<file path="src/rtl/dda_pkg.sv">
// Shared constants for the Lorenz DDA UART parameter loader: frame bytes, command codes,
// register file size and reset contents, and the parser state type.
package dda_pkg;

    localparam int REG_SIZE = 14;
    localparam int TIMEOUT_CYCLES = 50000;
    localparam logic [8*REG_SIZE-1:0] DEFAULT_PARAMS = 112'hC000_14CD_7240_6A00_5555_7300_0400;

    localparam logic [7:0] SYNC_BYTE   = 8'hA5;
    localparam logic [7:0] CMD_BULK    = 8'h01;
    localparam logic [7:0] CMD_SINGLE  = 8'h02;
    localparam logic [7:0] CMD_RUN     = 8'h03;
    localparam logic [7:0] CMD_HALT    = 8'h04;
    localparam logic [7:0] CMD_RESTART = 8'h05;

    typedef enum logic [1:0] {
        ST_IDLE    = 2'd0,
        ST_CMD     = 2'd1,
        ST_PAYLOAD = 2'd2,
        ST_CHK     = 2'd3
    } parser_state_t;

    function automatic logic cmd_known(input logic [7:0] code);
        return (code >= CMD_BULK) && (code <= CMD_RESTART);
    endfunction

endpackage

</file>
<file path="src/rtl/dda_param_loader.sv">
// UART frame parser that stages payloads in a shadow buffer and commits them atomically
// to the DDA parameter file; also owns DDA run/halt and the IC-reload strobe.
module dda_param_loader #(
    parameter int REG_SIZE = dda_pkg::REG_SIZE,
    parameter int TIMEOUT_CYCLES = dda_pkg::TIMEOUT_CYCLES,
    parameter logic [8*REG_SIZE-1:0] DEFAULT_PARAMS = dda_pkg::DEFAULT_PARAMS
) (
    input  logic                  clk,
    input  logic                  rst,
    input  logic                  rx_valid,
    input  logic [7:0]            rx_byte,
    input  logic                  rx_error,
    output logic [8*REG_SIZE-1:0] params,
    output logic                  en_dda,
    output logic                  dda_restart,
    output logic                  ack,
    output logic                  nack,
    output logic                  busy
);
    import dda_pkg::*;

    localparam int IW = $clog2(REG_SIZE + 1);
    localparam int TW = $clog2(TIMEOUT_CYCLES);

    parser_state_t         state_q, state_d;
    logic [7:0]            cmd_q, cmd_d;
    logic [7:0]            chk_q, chk_d;
    logic [IW-1:0]         idx_q, idx_d;
    logic [TW-1:0]         tmo_q, tmo_d;
    logic [7:0]            shadow_q [REG_SIZE];
    logic [7:0]            shadow_d [REG_SIZE];
    logic [8*REG_SIZE-1:0] params_q, params_d;
    logic                  en_q, en_d;
    logic                  restart_q, restart_d;
    logic                  ack_q, ack_d;
    logic                  nack_q, nack_d;

    logic                  byte_vld;
    logic [IW-1:0]         plen;

    // A byte arriving together with a framing error is corrupt and never parsed.
    assign byte_vld = rx_valid && !rx_error;
    assign plen     = (cmd_q == CMD_BULK) ? IW'(REG_SIZE) : IW'(2);

    always_comb begin
        state_d   = state_q;
        cmd_d     = cmd_q;
        chk_d     = chk_q;
        idx_d     = idx_q;
        shadow_d  = shadow_q;
        params_d  = params_q;
        en_d      = en_q;
        restart_d = 1'b0;
        ack_d     = 1'b0;
        nack_d    = 1'b0;
        tmo_d     = (state_q == ST_IDLE || rx_valid) ? '0 : tmo_q + TW'(1);

        if (state_q != ST_IDLE && rx_error) begin
            nack_d  = 1'b1;
            state_d = ST_IDLE;
        end else if (byte_vld) begin
            case (state_q)
                ST_IDLE: begin
                    if (rx_byte == SYNC_BYTE) state_d = ST_CMD;
                end
                ST_CMD: begin
                    if (cmd_known(rx_byte)) begin
                        cmd_d   = rx_byte;
                        chk_d   = rx_byte;
                        idx_d   = '0;
                        state_d = (rx_byte == CMD_BULK || rx_byte == CMD_SINGLE) ? ST_PAYLOAD : ST_CHK;
                    end else begin
                        nack_d  = 1'b1;
                        state_d = ST_IDLE;
                    end
                end
                ST_PAYLOAD: begin
                    shadow_d[idx_q] = rx_byte;
                    chk_d           = chk_q ^ rx_byte;
                    idx_d           = idx_q + IW'(1);
                    if (idx_q == plen - IW'(1)) state_d = ST_CHK;
                end
                ST_CHK: begin
                    state_d = ST_IDLE;
                    if (rx_byte != chk_q) begin
                        nack_d = 1'b1;
                    end else begin
                        ack_d = 1'b1;
                        case (cmd_q)
                            CMD_BULK: begin
                                for (int i = 0; i < REG_SIZE; i++)
                                    params_d[8*(REG_SIZE-i)-1 -: 8] = shadow_q[i];
                            end
                            CMD_SINGLE: begin
                                // Shadow slot 0 holds ADDR, slot 1 holds DATA.
                                if (shadow_q[0] >= 8'(REG_SIZE)) begin
                                    ack_d  = 1'b0;
                                    nack_d = 1'b1;
                                end else begin
                                    for (int i = 0; i < REG_SIZE; i++)
                                        if (shadow_q[0] == 8'(i))
                                            params_d[8*(REG_SIZE-i)-1 -: 8] = shadow_q[1];
                                end
                            end
                            CMD_RUN:     en_d      = 1'b1;
                            CMD_HALT:    en_d      = 1'b0;
                            CMD_RESTART: restart_d = 1'b1;
                            default:     ;
                        endcase
                    end
                end
                default: state_d = ST_IDLE;
            endcase
        end else if (state_q != ST_IDLE && tmo_q == TW'(TIMEOUT_CYCLES - 1)) begin
            nack_d  = 1'b1;
            state_d = ST_IDLE;
        end
    end

    always_ff @(posedge clk or posedge rst) begin
        if (rst) begin
            state_q   <= ST_IDLE;
            cmd_q     <= '0;
            chk_q     <= '0;
            idx_q     <= '0;
            tmo_q     <= '0;
            for (int i = 0; i < REG_SIZE; i++) shadow_q[i] <= '0;
            params_q  <= DEFAULT_PARAMS;
            en_q      <= 1'b1;
            restart_q <= 1'b0;
            ack_q     <= 1'b0;
            nack_q    <= 1'b0;
        end else begin
            state_q   <= state_d;
            cmd_q     <= cmd_d;
            chk_q     <= chk_d;
            idx_q     <= idx_d;
            tmo_q     <= tmo_d;
            shadow_q  <= shadow_d;
            params_q  <= params_d;
            en_q      <= en_d;
            restart_q <= restart_d;
            ack_q     <= ack_d;
            nack_q    <= nack_d;
        end
    end

    assign params      = params_q;
    assign en_dda      = en_q;
    assign dda_restart = restart_q;
    assign ack         = ack_q;
    assign nack        = nack_q;
    assign busy        = (state_q != ST_IDLE);

endmodule

</file>
<file path="config.mk">
export PLATFORM = ihp-sg13g2
export DESIGN_NAME = dda_param_loader
export DESIGN_NICKNAME = d
export VERILOG_FILES = /design/src/rtl/dda_pkg.sv /design/src/rtl/dda_param_loader.sv
export SDC_FILE = /design/constraint.sdc
export NUM_CORES = 1
export LEC_CHECK = 0
export ABC_AREA = 1
export BUFFER_PORTS_ARGS = -buffer_cell sg13g2_buf_2
export CORE_MARGIN = 22
export CORE_UTILIZATION = 58
export CTS_CLUSTER_SIZE = 6
export DETAILED_ROUTE_END_ITERATION = 8
export PLACE_DENSITY = 0.81
export SLEW_MARGIN = 30
export SYNTH_ARGS = -nofsm -noshare
export SYNTH_HDL_FRONTEND = slang
export SYNTH_SLANG_ARGS = --single-unit
</file>
<file path="constraint.sdc">
create_clock -name clk -period 6.26 [get_ports clk]
set_input_delay 0.313 -clock clk [delete_from_list [all_inputs] [get_ports clk]]
set_output_delay 0.313 -clock clk [all_outputs]
set_load 0.02 [all_outputs]
</file>
## After elaboration in Yosys (flattened, before gate mapping)

Index checks and enable logic that the tools add are counted.

| cells by class | value |
|---|---|
| multiplexer cells | 53 |
| add/subtract/negate cells | 3 |
| bitwise operators | 4 |
| reductions and logical operators | 34 |
| order comparisons | 5 |
| equal/unequal tests | 45 |

Operators by type and width:

| operator | number |
|---|---|
| case mux 112 bit (2 select lines) | 1 |
| two-way mux 8 bit | 16 |
| bitwise mux 112 bit | 1 |
| two-way mux 112 bit | 1 |
| AND reduction 7 bit | 14 |
| == test 8 x 3 -> 1 bit, second input constant | 6 |
| == test 8 x 4 -> 1 bit, second input constant | 6 |
| == test 8 x 2 -> 1 bit, second input constant | 5 |
| demux 8 bit (select 4 bit) | 1 |
| != test 2 bit, second input constant | 16 |
| == test 8 x 1 -> 1 bit, second input constant | 3 |
| two-way mux 1 bit | 19 |
| adder 16 x 1 -> 16 bit, second input constant | 1 |
| == test 16 bit, second input constant | 1 |
| two-way mux 16 bit | 1 |
| case mux 8 bit (2 select lines) | 1 |
| two-way mux 2 bit | 6 |
| == test 8 bit, second input constant | 1 |
| >= comparator 8 x 1 -> 1 bit, second input constant | 1 |
| >= comparator 8 x 4 -> 1 bit, second input constant | 1 |
| less-or-equal comparator 8 x 3 -> 1 bit, second input constant | 1 |
| zero test 8 bit | 1 |
| two-way mux 4 bit | 2 |
| != test 8 bit | 1 |
| other kinds (24) | 37 |

| storage, ports and cells | value |
|---|---|
| logic and storage cells | 181 |
| flip-flop bits (word level) | 266 |
| output and inout bits | 117 |

## Longest topological paths before layout

Gate-level depths: netlist of run 1.

| depth | value |
|---|---|
| depth after elaboration | 8 |
| gate-level depth with buffers | 15 |
| depth with buffers taken out | 11 |

## Worst setup path after synthesis of run 1

No wires, ideal clock.

| timing path | value |
|---|---|
| kind | input to register |
| start point | input rx_byte[1] |
| end point | register params_q[0], in the netlist params[0] |
| arrival time | 1421 ps |
| cell stages on the path | 13 |
| data required time | 6137 ps |
| setup slack | 4716 ps |
| setup time | 123 ps |
| cell sequence | buf_1 -> xor2_1 -> nor4_1 -> nand2_1 -> nor3_1 -> nand3_1 -> buf_4 -> buf_8 -> nor2b_2 -> buf_8 -> buf_8 -> nor2_1 -> a21oi_1 |

| between the ends | value |
|---|---|
| cells in the longest elaborated chain, start to end | 3 |

RTL lines:

| what | line | text |
|---|---|---|
| start, declared | dda_param_loader.sv:11 | `input logic [7:0] rx_byte,` |
| != test 8 bit | dda_param_loader.sv:85 | `if (rx_byte != chk_q) begin` |
| inverter 1 bit (no line) | -- |  |
| AND reduction 7 bit (no line) | -- |  |
| end signal, assigned | dda_param_loader.sv:140 | `params_q <= params_d;` |
| end, declared | dda_param_loader.sv:32 | `logic [8*REG_SIZE-1:0] params_q, params_d;` |

Every way passes these cells.
A chain may end at the register's enable or synchronous reset.

## Worst setup path after layout of run 1

| timing path | value |
|---|---|
| start point | register chk_q[3] |
| end point | register params_q[31], in the netlist params[31] |

| between the ends | value |
|---|---|
| cells in the longest elaborated chain, start to end | 3 |

RTL lines:

| what | line | text |
|---|---|---|
| start, declared | dda_param_loader.sv:27 | `logic [7:0] chk_q, chk_d;` |
| start signal, assigned | dda_param_loader.sv:136 | `chk_q <= chk_d;` |
| != test 8 bit | dda_param_loader.sv:85 |  |
| inverter 1 bit (no line) | -- |  |
| AND reduction 7 bit (no line) | -- |  |

Every way passes these cells.

==> flow_summary.yaml, run 1 <==
status:
  status: "completed"
cells_and_area:
  nNetsFinal: 1481
  drive_gt1_share_pct: 14.4
  area_growth_pct: 16.4
  nFillCells: 1593
  diodes: 0
global_routing:
  grt-ovfl-total: 0
  grt_use_total_pct: 10.4
  grt_max_degree: 9
  grt_pass1_wl_mm: 67.1
  grt_pass1_vias: 9437
  antenna_found_initial: 0
timing:
  rsz0062_at_grt: "false"
  fin_crit_sh_pct: 36.2
  drv_fanout: 0
  finalHoldViolCount: 0
  fmax_mhz: 442
  slew_violations: 0
  timing.setup.tns_ns: 0
  setup_viol: 0
  min_period_ns: 2.26
  holdWs_ns: 0.279
  worstMarginPinSlew_ns: 0.584
  fin_skew_ns: 0.0120
  relSlewSlack_pct: 76.7
die:
  std_cell_rows: 50
  start_util_pct: 59.0
  die_w_um: 236
  die_area_um2: 55800
  core_um2: 36300
  io-pin-count: 129
  n_tap_cell: 0
  die_h_um: 236
worst_setup_path:
  cpMostUsedCell: "buf_1"
  crit_family: "simple AND/OR/NAND/NOR gates"
  critPathBufInv: 3
  cp_cell_sequence: "xor2_1, nor4_1, nand2_1, nor3_1, nand3_1, buf_1, nor2b_2, buf_1, buf_1, nor2_1, a21oi_1"
  startpoint: "chk_q[3]"
  crit_fanout: 8
  crit_type: "reg2reg"
  crit_required_ns: 6.45
  end_kind: "flop"
  worstPathArrival_ns: 2.46
  r2r-start: "chk_q[3]"
  cp-start-kind: "flop"
  slowest_delay_ns: 0.41
  cpMaxStageDelayCell: "nand3_1"
  r2r_slack_ns: 4.00
clock_network:
  worstSkewPairLatency_ns: 0.32
  clkTransAtPathRegs_ns: 0.02
  cts_root_buf: "buf_8"
  cts_sinks: 266
  cts_setup_buffers: 0
  cts_hold_buf: 0
  clk_path_buf_depth: 3
  cts_max_level: 3
  postCtsResizedCells: 0
  cts_tree: "built"
  numCtsBuffers: 54
run:
  max_cap_violations: 0
synth:
  synthMuxAreaShare_pct: 0
  synth.top_cell.area_share_pct: 60.8
  ys_seq_area_share_pct: 60.8
  avgSynthCellArea_um2: 17.4
  synth_comb_area_leader: "compound AO/OA/AOI/OAI gates"
  yosysWarnings: 1
  ys_types: 31
  synthTopCellsByArea: "dfrbpq_1 61%, a21oi_1 8.1%, o21ai_1 7.2%"
  synth_xor_area_share_pct: 1.08
  synth_seq_cells: 266
  synth_top_area_cell: "dfrbpq_1"
  yosys.area_share.simple_pct: 15.2
  synthesis.nets: 1244
  synth_area_um2: 21400
  synth-compound-area-share_pct: 15.4
  synthCells: 1232
place:
  hpwlAfterDp_mm: 32.7
  gp_congestion: 0.522
  portBuffers: 128
detailed_routing:
  drc: 0
  dr.pass1.iters: 5
  num_vias: 9478
  postRouteWirelength_mm: 44.0
  drt_iter0_drc: 559
  vias_per_cell: 6.44
  wire_per_inst_um: 29.9
  ant_nets: 0
power_and_ir_drop:
  ir_worst_vdd_uv: 3150
  cellLeakagePower_nw: 900
  p_per_area_nw_per_um2: 164
hold_path:
  hold_start: "tmo_q[0]"
  min-delay-path-class: "reg2reg"
[metal layers]
layer   GRT usage, %  wire [um]
Metal2          25.6      22000
Metal5             0         26
Metal4        0.0557       1700
Metal3          16.8      20200
[cells in the mapped netlist (all sizes together)]
cell type and count:
dfrbpq 266, nand2 193, a21oi 192, o21ai 169, nor2 128, buf 93
inv 86, nor2b 26, nor3 22, nand3 16, nor4 8, xnor2 8
xor2 8, nand4 5, nand2b 4, and2 2, and3 2, nand3b 2
a21o 1, a22oi 1
[sequential cells by signal, indices dropped and copies added, names as in the netlist, 2 cells and up]
name / count
tmo_q: 16
shadow_q: 112
params: 112
chk_q: 8
state_q: 2
cmd_q: 8
idx_q: 4
[report_power, final]
| part | internal [mW] | switching (mW) |
|---|---|---|
| combinational | 0.0148 | 0.0501 |
| clock | 1.21 | 0.536 |
| sequential | 2.28 | 0.00265 |
| total | 3.50 | 0.588 |
[stage by stage]
stage / power, mW / util, % / instances / cell area (um^2) / worst slack, ns
after floorplan: 2.36 / - / 1232 / 21400 / 1.25
after global placement: 2.36 / 62.1 / 1413 / 22500 / 3.84
after detailed placement: 2.36 / 62.1 / 1413 / 22500 / 3.81
after CTS: 4.09 / 68.7 / 1471 / 24900 / 4.02
after global routing: 4.16 / 68.7 / 1471 / 24900 / 3.80
final: 4.09 / 68.7 / 1471 / 24900 / 4.00
[logic make-up (layout without fill, tap and decap cells)]
logic type	count (synthesis)	in the layout
AND/OR/NAND/NOR	408	408
AO/OA/AOI/OAI	363	363
flip-flops	266	266
buffers and inverters	179	418
XOR/XNOR	16	16
[cells in the final DEF (no fill, tap or decap), types with 3 or more instances in the layout]
master and n:
nand2_1 190, nor3_1 19, inv_2 3, dfrbpq_1 266, nand4_1 5, inv_1 82
buf_8 9, nor2_1 126, buf_2 128, nor2b_2 11, nor3_2 3, nand3_1 16
xor2_1 8, o21ai_1 169, a21oi_1 192, xnor2_1 8, buf_16 48, nand2_2 3
buf_1 146, nor2b_1 15, nor4_1 6, nand2b_1 3
[layout make-up]
type	instances	area [um^2]	share of cell area, %
sequential	266	13000	52.3
multi-input combinational	787	6790	27.3
clock buffer	57	2390	9.59
timing repair buffer	274	2220	8.91
inverter	86	479	1.92
clock inverter	1	10.9	0.0437
[worst paths after layout]
check / endpoint / cells past startpoint
worst max-delay path: params[31] / 11
worst min-delay path: tmo_q[0] / 1
worst max register to register: params[31] / 11
worst min register to register: tmo_q[0] / 1
max in group asynchronous: params[110] / 10
min in group asynchronous: params[56] / 2
(Power assumes the default switching activity.)
==> run 2: changes to the inputs <==
--- a/config.mk
+++ b/config.mk
@@ -8,10 +8,10 @@
 export ABC_AREA = 1
 export BUFFER_PORTS_ARGS = -buffer_cell sg13g2_buf_2
 export CORE_MARGIN = 22
-export CORE_UTILIZATION = 58
+export CORE_UTILIZATION = 52
 export CTS_CLUSTER_SIZE = 6
 export DETAILED_ROUTE_END_ITERATION = 8
-export PLACE_DENSITY = 0.81
+export PLACE_DENSITY = 0.76
 export SLEW_MARGIN = 30
 export SYNTH_ARGS = -nofsm -noshare
 export SYNTH_HDL_FRONTEND = slang
==> constraint.sdc (replaced) <==
create_clock -name clk -period 1.83 [get_ports clk]
set_input_delay 0.0915 -clock clk [delete_from_list [all_inputs] [get_ports clk]]
set_output_delay 0.0915 -clock clk [all_outputs]
set_load 0.02 [all_outputs]
==> flow_summary.yaml, run 2 (same netlist as run 1, synthesis figures left out) <==
global_routing:
  grt_use_total_pct: 9.37
  grt-ovfl-total: 0
  antenna_found_initial: 0
  grt_pass1_vias: 9355
  grt_max_degree: 9
  grt_pass1_wl_mm: 66.8
timing:
  fin_skew_ns: 0.0122
  timing.setup.tns_ns: 0
  finalHoldViolCount: 0
  setup_viol: 0
  slew_violations: 0
  drv_fanout: 0
  rsz0062_at_grt: "true"
  fmax_mhz: 587
  worstMarginPinSlew_ns: 0.364
  min_period_ns: 1.70
  fin_crit_sh_pct: 93.1
  relSlewSlack_pct: 85.5
cells_and_area:
  utilization_pct: 62.5
  final_common_cell: "dfrbpq_1"
  diodes: 0
  finalNonFillerCells: 1501
  drive_gt1_share_pct: 16.7
  nFillCells: 1959
  area_growth_pct: 18.3
  nNetsFinal: 1511
  final_cell_mix: "266 x dfrbpq_1, 192 x a21oi_1, 190 x nand2_1"
worst_setup_path:
  worstPathArrival_ns: 1.89
  crit_fanout: 8
  end_kind: "flop"
  r2r-start: "cmd_q[6]"
  cp-start-kind: "flop"
  cpMaxStageDelayCell: "dfrbpq_1"
  r2r_slack_ns: 0.13
  r2r_cells: 14
  r2r_end: "params[33]"
  startpoint: "cmd_q[6]"
  crit_type: "reg2reg"
  cp_cell_sequence: "nor4_2, inv_1, nor3_1, inv_1, nor2_2, inv_4, nand2_1, nand3_1, buf_8, buf_8, nor2b_2, buf_2, nor2_1, a21oi_1"
  slowest_delay_ns: 0.18
  crit_required_ns: 2.01
  crit_end: "params[33]"
hold_path:
  min-delay-path-class: "in2async"
die:
  std_cell_rows: 53
  n_tap_cell: 0
  start_util_pct: 52.8
  die_h_um: 247
  die_area_um2: 61000
  io-pin-count: 129
  core_um2: 40600
  die_w_um: 247
detailed_routing:
  ant_nets: 0
  wl_metal3_mm: 19.7
  vias_per_cell: 6.27
  route.metal4.wl_mm: 1.41
  dr.pass1.iters: 5
  postRouteWirelength_mm: 44.2
  drc: 0
  wire_per_inst_um: 29.4
  wl_metal2_mm: 23.0
  num_vias: 9414
  drt_iter0_drc: 548
place:
  placed_cells: 1438
  hpwlAfterDp_mm: 33.4
  gp_congestion: 0.526
  portBuffers: 128
power_and_ir_drop:
  cellLeakagePower_nw: 1140
  ir_worst_vdd_uv: 8620
  power_mw: 14.0
  p_per_area_nw_per_um2: 553
clock_network:
  numCtsBuffers: 54
  cts_max_level: 3
  cts_sinks: 266
  cts_root_buf: "buf_8"
  worstSkewPairLatency_ns: 0.32
  clkTransAtPathRegs_ns: 0.02
  clk_path_buf_depth: 3
  cts_tree: "built"
run:
  max_cap_violations: 0
status:
  status: "completed"
run 2: power by group:
| part | total (mW) | switching (mW) | internal, mW |
|---|---|---|---|
| sequential | 7.80 | 0.00906 | 7.79 |
| combinational | 0.228 | 0.173 | 0.0554 |
| clock | 6.01 | 1.86 | 4.15 |
run 2: cell type report:
type,count,area (um^2),area share [%]
flip-flops and latches,266,13000,51.4
clock inverters,1,10.9,0.0429
clock buffers,57,2390,9.43
multi-input cells,787,6820,26.9
repair buffers,304,2620,10.3
inverters,86,484,1.91
run 2: worst max-delay path, delay by kind of cell, from the launching register on:
kind	cells	cell delay [ns]
simple gates	7	0.76
buf+inv	6	0.56
flops	1	0.18
compound gates	1	0.07
run 2: per-stage QoR:
step / area [um^2] / setup slack, ns / hold slack [ns]
after CTS: 25300 / 0.0185 / 0.0951
final: 25300 / 0.127 / 0.117
after detailed placement: 22900 / 0.0313 / 0.278
after floorplan: 21400 / 0.364 / 0.232
after global placement: 22900 / 0.109 / 0.270
after global routing: 25300 / -0.00633 / 0.104
run 2: layer usage:
layer   up-vias  part of all wire, %  track usage [%]
Metal5        -               0.0068                0
Metal2     4381                   52             23.3
Metal4        2                  3.2           0.0356
Metal1     4820                    -                -
Metal3      211                   45             15.0
run 2: worst min-delay path by stage:
| stage | startpoint | to | slack [ns] | cells past startpoint |
|---|---|---|---|---|
| after global placement | tmo_q[0] | tmo_q[0] | 0.27 | 1 |
| after global routing | rst | cmd_q[0] | 0.10 | 3 |
| final | rst | cmd_q[0] | 0.12 | 3 |
| after floorplan | rx_byte[3] | shadow_q[67] | 0.23 | 2 |
| after CTS | rx_byte[2] | chk_q[2] | 0.1 | 4 |
| after detailed placement | cmd_q[6] | cmd_q[6] | 0.28 | 1 |
run 2: timing repair:
action,in CTS,in global routing
hold buffers,0,0
endpoints found under the setup margin,0,29
setup buffers,0,5
gates resized for setup,0,9
==> run 3: changes to the inputs <==
--- a/config.mk
+++ b/config.mk
@@ -8,10 +8,11 @@
 export ABC_AREA = 1
 export BUFFER_PORTS_ARGS = -buffer_cell sg13g2_buf_2
 export CORE_MARGIN = 22
-export CORE_UTILIZATION = 52
+export CORE_UTILIZATION = 63
 export CTS_CLUSTER_SIZE = 6
 export DETAILED_ROUTE_END_ITERATION = 8
-export PLACE_DENSITY = 0.76
+export MAX_ROUTING_LAYER = Metal4
+export PLACE_DENSITY = 0.87
 export SLEW_MARGIN = 30
 export SYNTH_ARGS = -nofsm -noshare
 export SYNTH_HDL_FRONTEND = slang
==> constraint.sdc (replaced) <==
create_clock -name clk -period 2.17 [get_ports clk]
set_input_delay 0.1085 -clock clk [delete_from_list [all_inputs] [get_ports clk]]
set_output_delay 0.1085 -clock clk [all_outputs]
set_load 0.02 [all_outputs]
==> flow_summary.yaml, run 3 (same netlist as run 1, synthesis figures left out) <==
die:
  start_util_pct: 64.2
  die_w_um: 228
  std_cell_rows: 48
  die_h_um: 228
  die_area_um2: 52200
  n_tap_cell: 0
  io-pin-count: 129
  core_um2: 33400
clock_network:
  cts_root_buf: "buf_8"
  cts_sinks: 266
  worstSkewPairLatency_ns: 0.32
  clkTransAtPathRegs_ns: 0.02
  numCtsBuffers: 54
  cts_tree: "built"
  cts_hold_buf: 0
  cts_setup_buffers: 0
  postCtsResizedCells: 0
  clk_path_buf_depth: 3
  cts_max_level: 3
detailed_routing:
  wl_metal3_mm: 19.6
  wire_per_inst_um: 31.0
  vias_per_cell: 6.68
  drc: 0
  num_vias: 9895
  drt_iter0_drc: 771
  ant_nets: 0
  dr.pass1.iters: 5
  postRouteWirelength_mm: 46.0
  route.metal4.wl_mm: 3.40
  wl_metal2_mm: 23.0
worst_setup_path:
  cp-start-kind: "flop"
  crit_type: "reg2reg"
  crit_required_ns: 2.36
  end_kind: "flop"
  crit_fanout: 8
  worstPathArrival_ns: 2.13
cells_and_area:
  final_cell_mix: "266 x dfrbpq_1, 192 x a21oi_1, 190 x nand2_1"
  area_growth_pct: 16.9
  final_common_cell: "dfrbpq_1"
  drive_gt1_share_pct: 14.8
  nNetsFinal: 1492
  diodes: 0
  finalNonFillerCells: 1482
timing:
  worstMarginPinSlew_ns: 0.435
  min_period_ns: 1.94
  holdWs_ns: 0.0477
  timing.setup.tns_ns: 0
  fin_crit_sh_pct: 89.2
  slew_violations: 0
  drv_fanout: 0
  rsz0062_at_grt: "false"
  finalHoldViolCount: 0
  fmax_mhz: 516
  relSlewSlack_pct: 82.6
  fin_skew_ns: 0.00727
  setup_viol: 0
status:
  status: "completed"
place:
  gp_congestion: 0.644
  portBuffers: 128
  hpwlAfterDp_mm: 32.6
  placed_cells: 1424
run:
  max_cap_violations: 0
global_routing:
  grt_use_total_pct: 16.0
  grt_pass1_wl_mm: 69.4
  grt_max_degree: 9
  grt_pass1_vias: 9620
  grt-ovfl-total: 0
  antenna_found_initial: 0
power_and_ir_drop:
  ir_worst_vdd_uv: 4330
  cellLeakagePower_nw: 729
  p_per_area_nw_per_um2: 472
hold_path:
  min-delay-path-class: "in2reg"
==> run 3: changes by cell type in the layout (fill, tap and decap cells not counted), sizes merged <==
cell	delta
buf	-19
==> run 3: worst paths after layout <==
path	cells past startpoint	slack (ns)	endpoint	from
min in group asynchronous	3	0.21	cmd_q[2]	rst
setup / recovery	11	0.23	params[67]	chk_q[5]
hold reg to reg	1	0.29	tmo_q[0]	tmo_q[0]
setup reg to reg	11	0.23	params[67]	chk_q[5]
max in group asynchronous	5	1.28	params[106]	rst
hold / removal	4	0.05	chk_q[7]	rx_byte[7]
==> run 3: routing by layer <==
metal / global-route usage [%] / vias up / share of wire [%]
Metal5: - / - / 0
Metal4: 0.911 / 0 / 7.4
Metal3: 17.2 / 514 / 43
Metal2: 29.5 / 4619 / 50
Metal1: - / 4762 / -
==> run 3: per-stage QoR <==
step	cell area (um^2)	setup slack [ns]	power [mW]	utilization, %
2_1_floorplan	21400	0.687	6.74	-
3_3_place_gp	22600	0.362	6.80	67.9
3_5_place_dp	22600	0.244	6.81	67.9
4_1_cts	25000	0.253	11.8	75.1
5_1_grt	25000	0.0416	12.0	75.1
6_report	25000	0.234	11.8	75.1
==> run 3: critical path, cell delays in order, from the launching register on <==
cell and delay (ns):
dfrbpq_1 0.18, xor2_1 0.10, nor4_1 0.19, nand2_1 0.19
nor3_1 0.19, nand3_1 0.12, buf_4 0.13, buf_2 0.13
nor2b_1 0.22, buf_1 0.21, nor2_1 0.07, a21oi_1 0.07
==> run 3: cell type report <==
class / count / area (um^2)
sequential: 266 / 13000
clock inverter: 1 / 10.9
multi-input combinational: 787 / 6790
inverter: 86 / 484
timing repair buffer: 285 / 2340
fill: 1253 / 8310
clock buffer: 57 / 2390
==> run 3: power by group <==
part | internal, mW | switching (mW)
combinational | 0.0431 | 0.146
sequential | 6.57 | 0.00760
clock | 3.50 | 1.56
total | 10.1 | 1.71
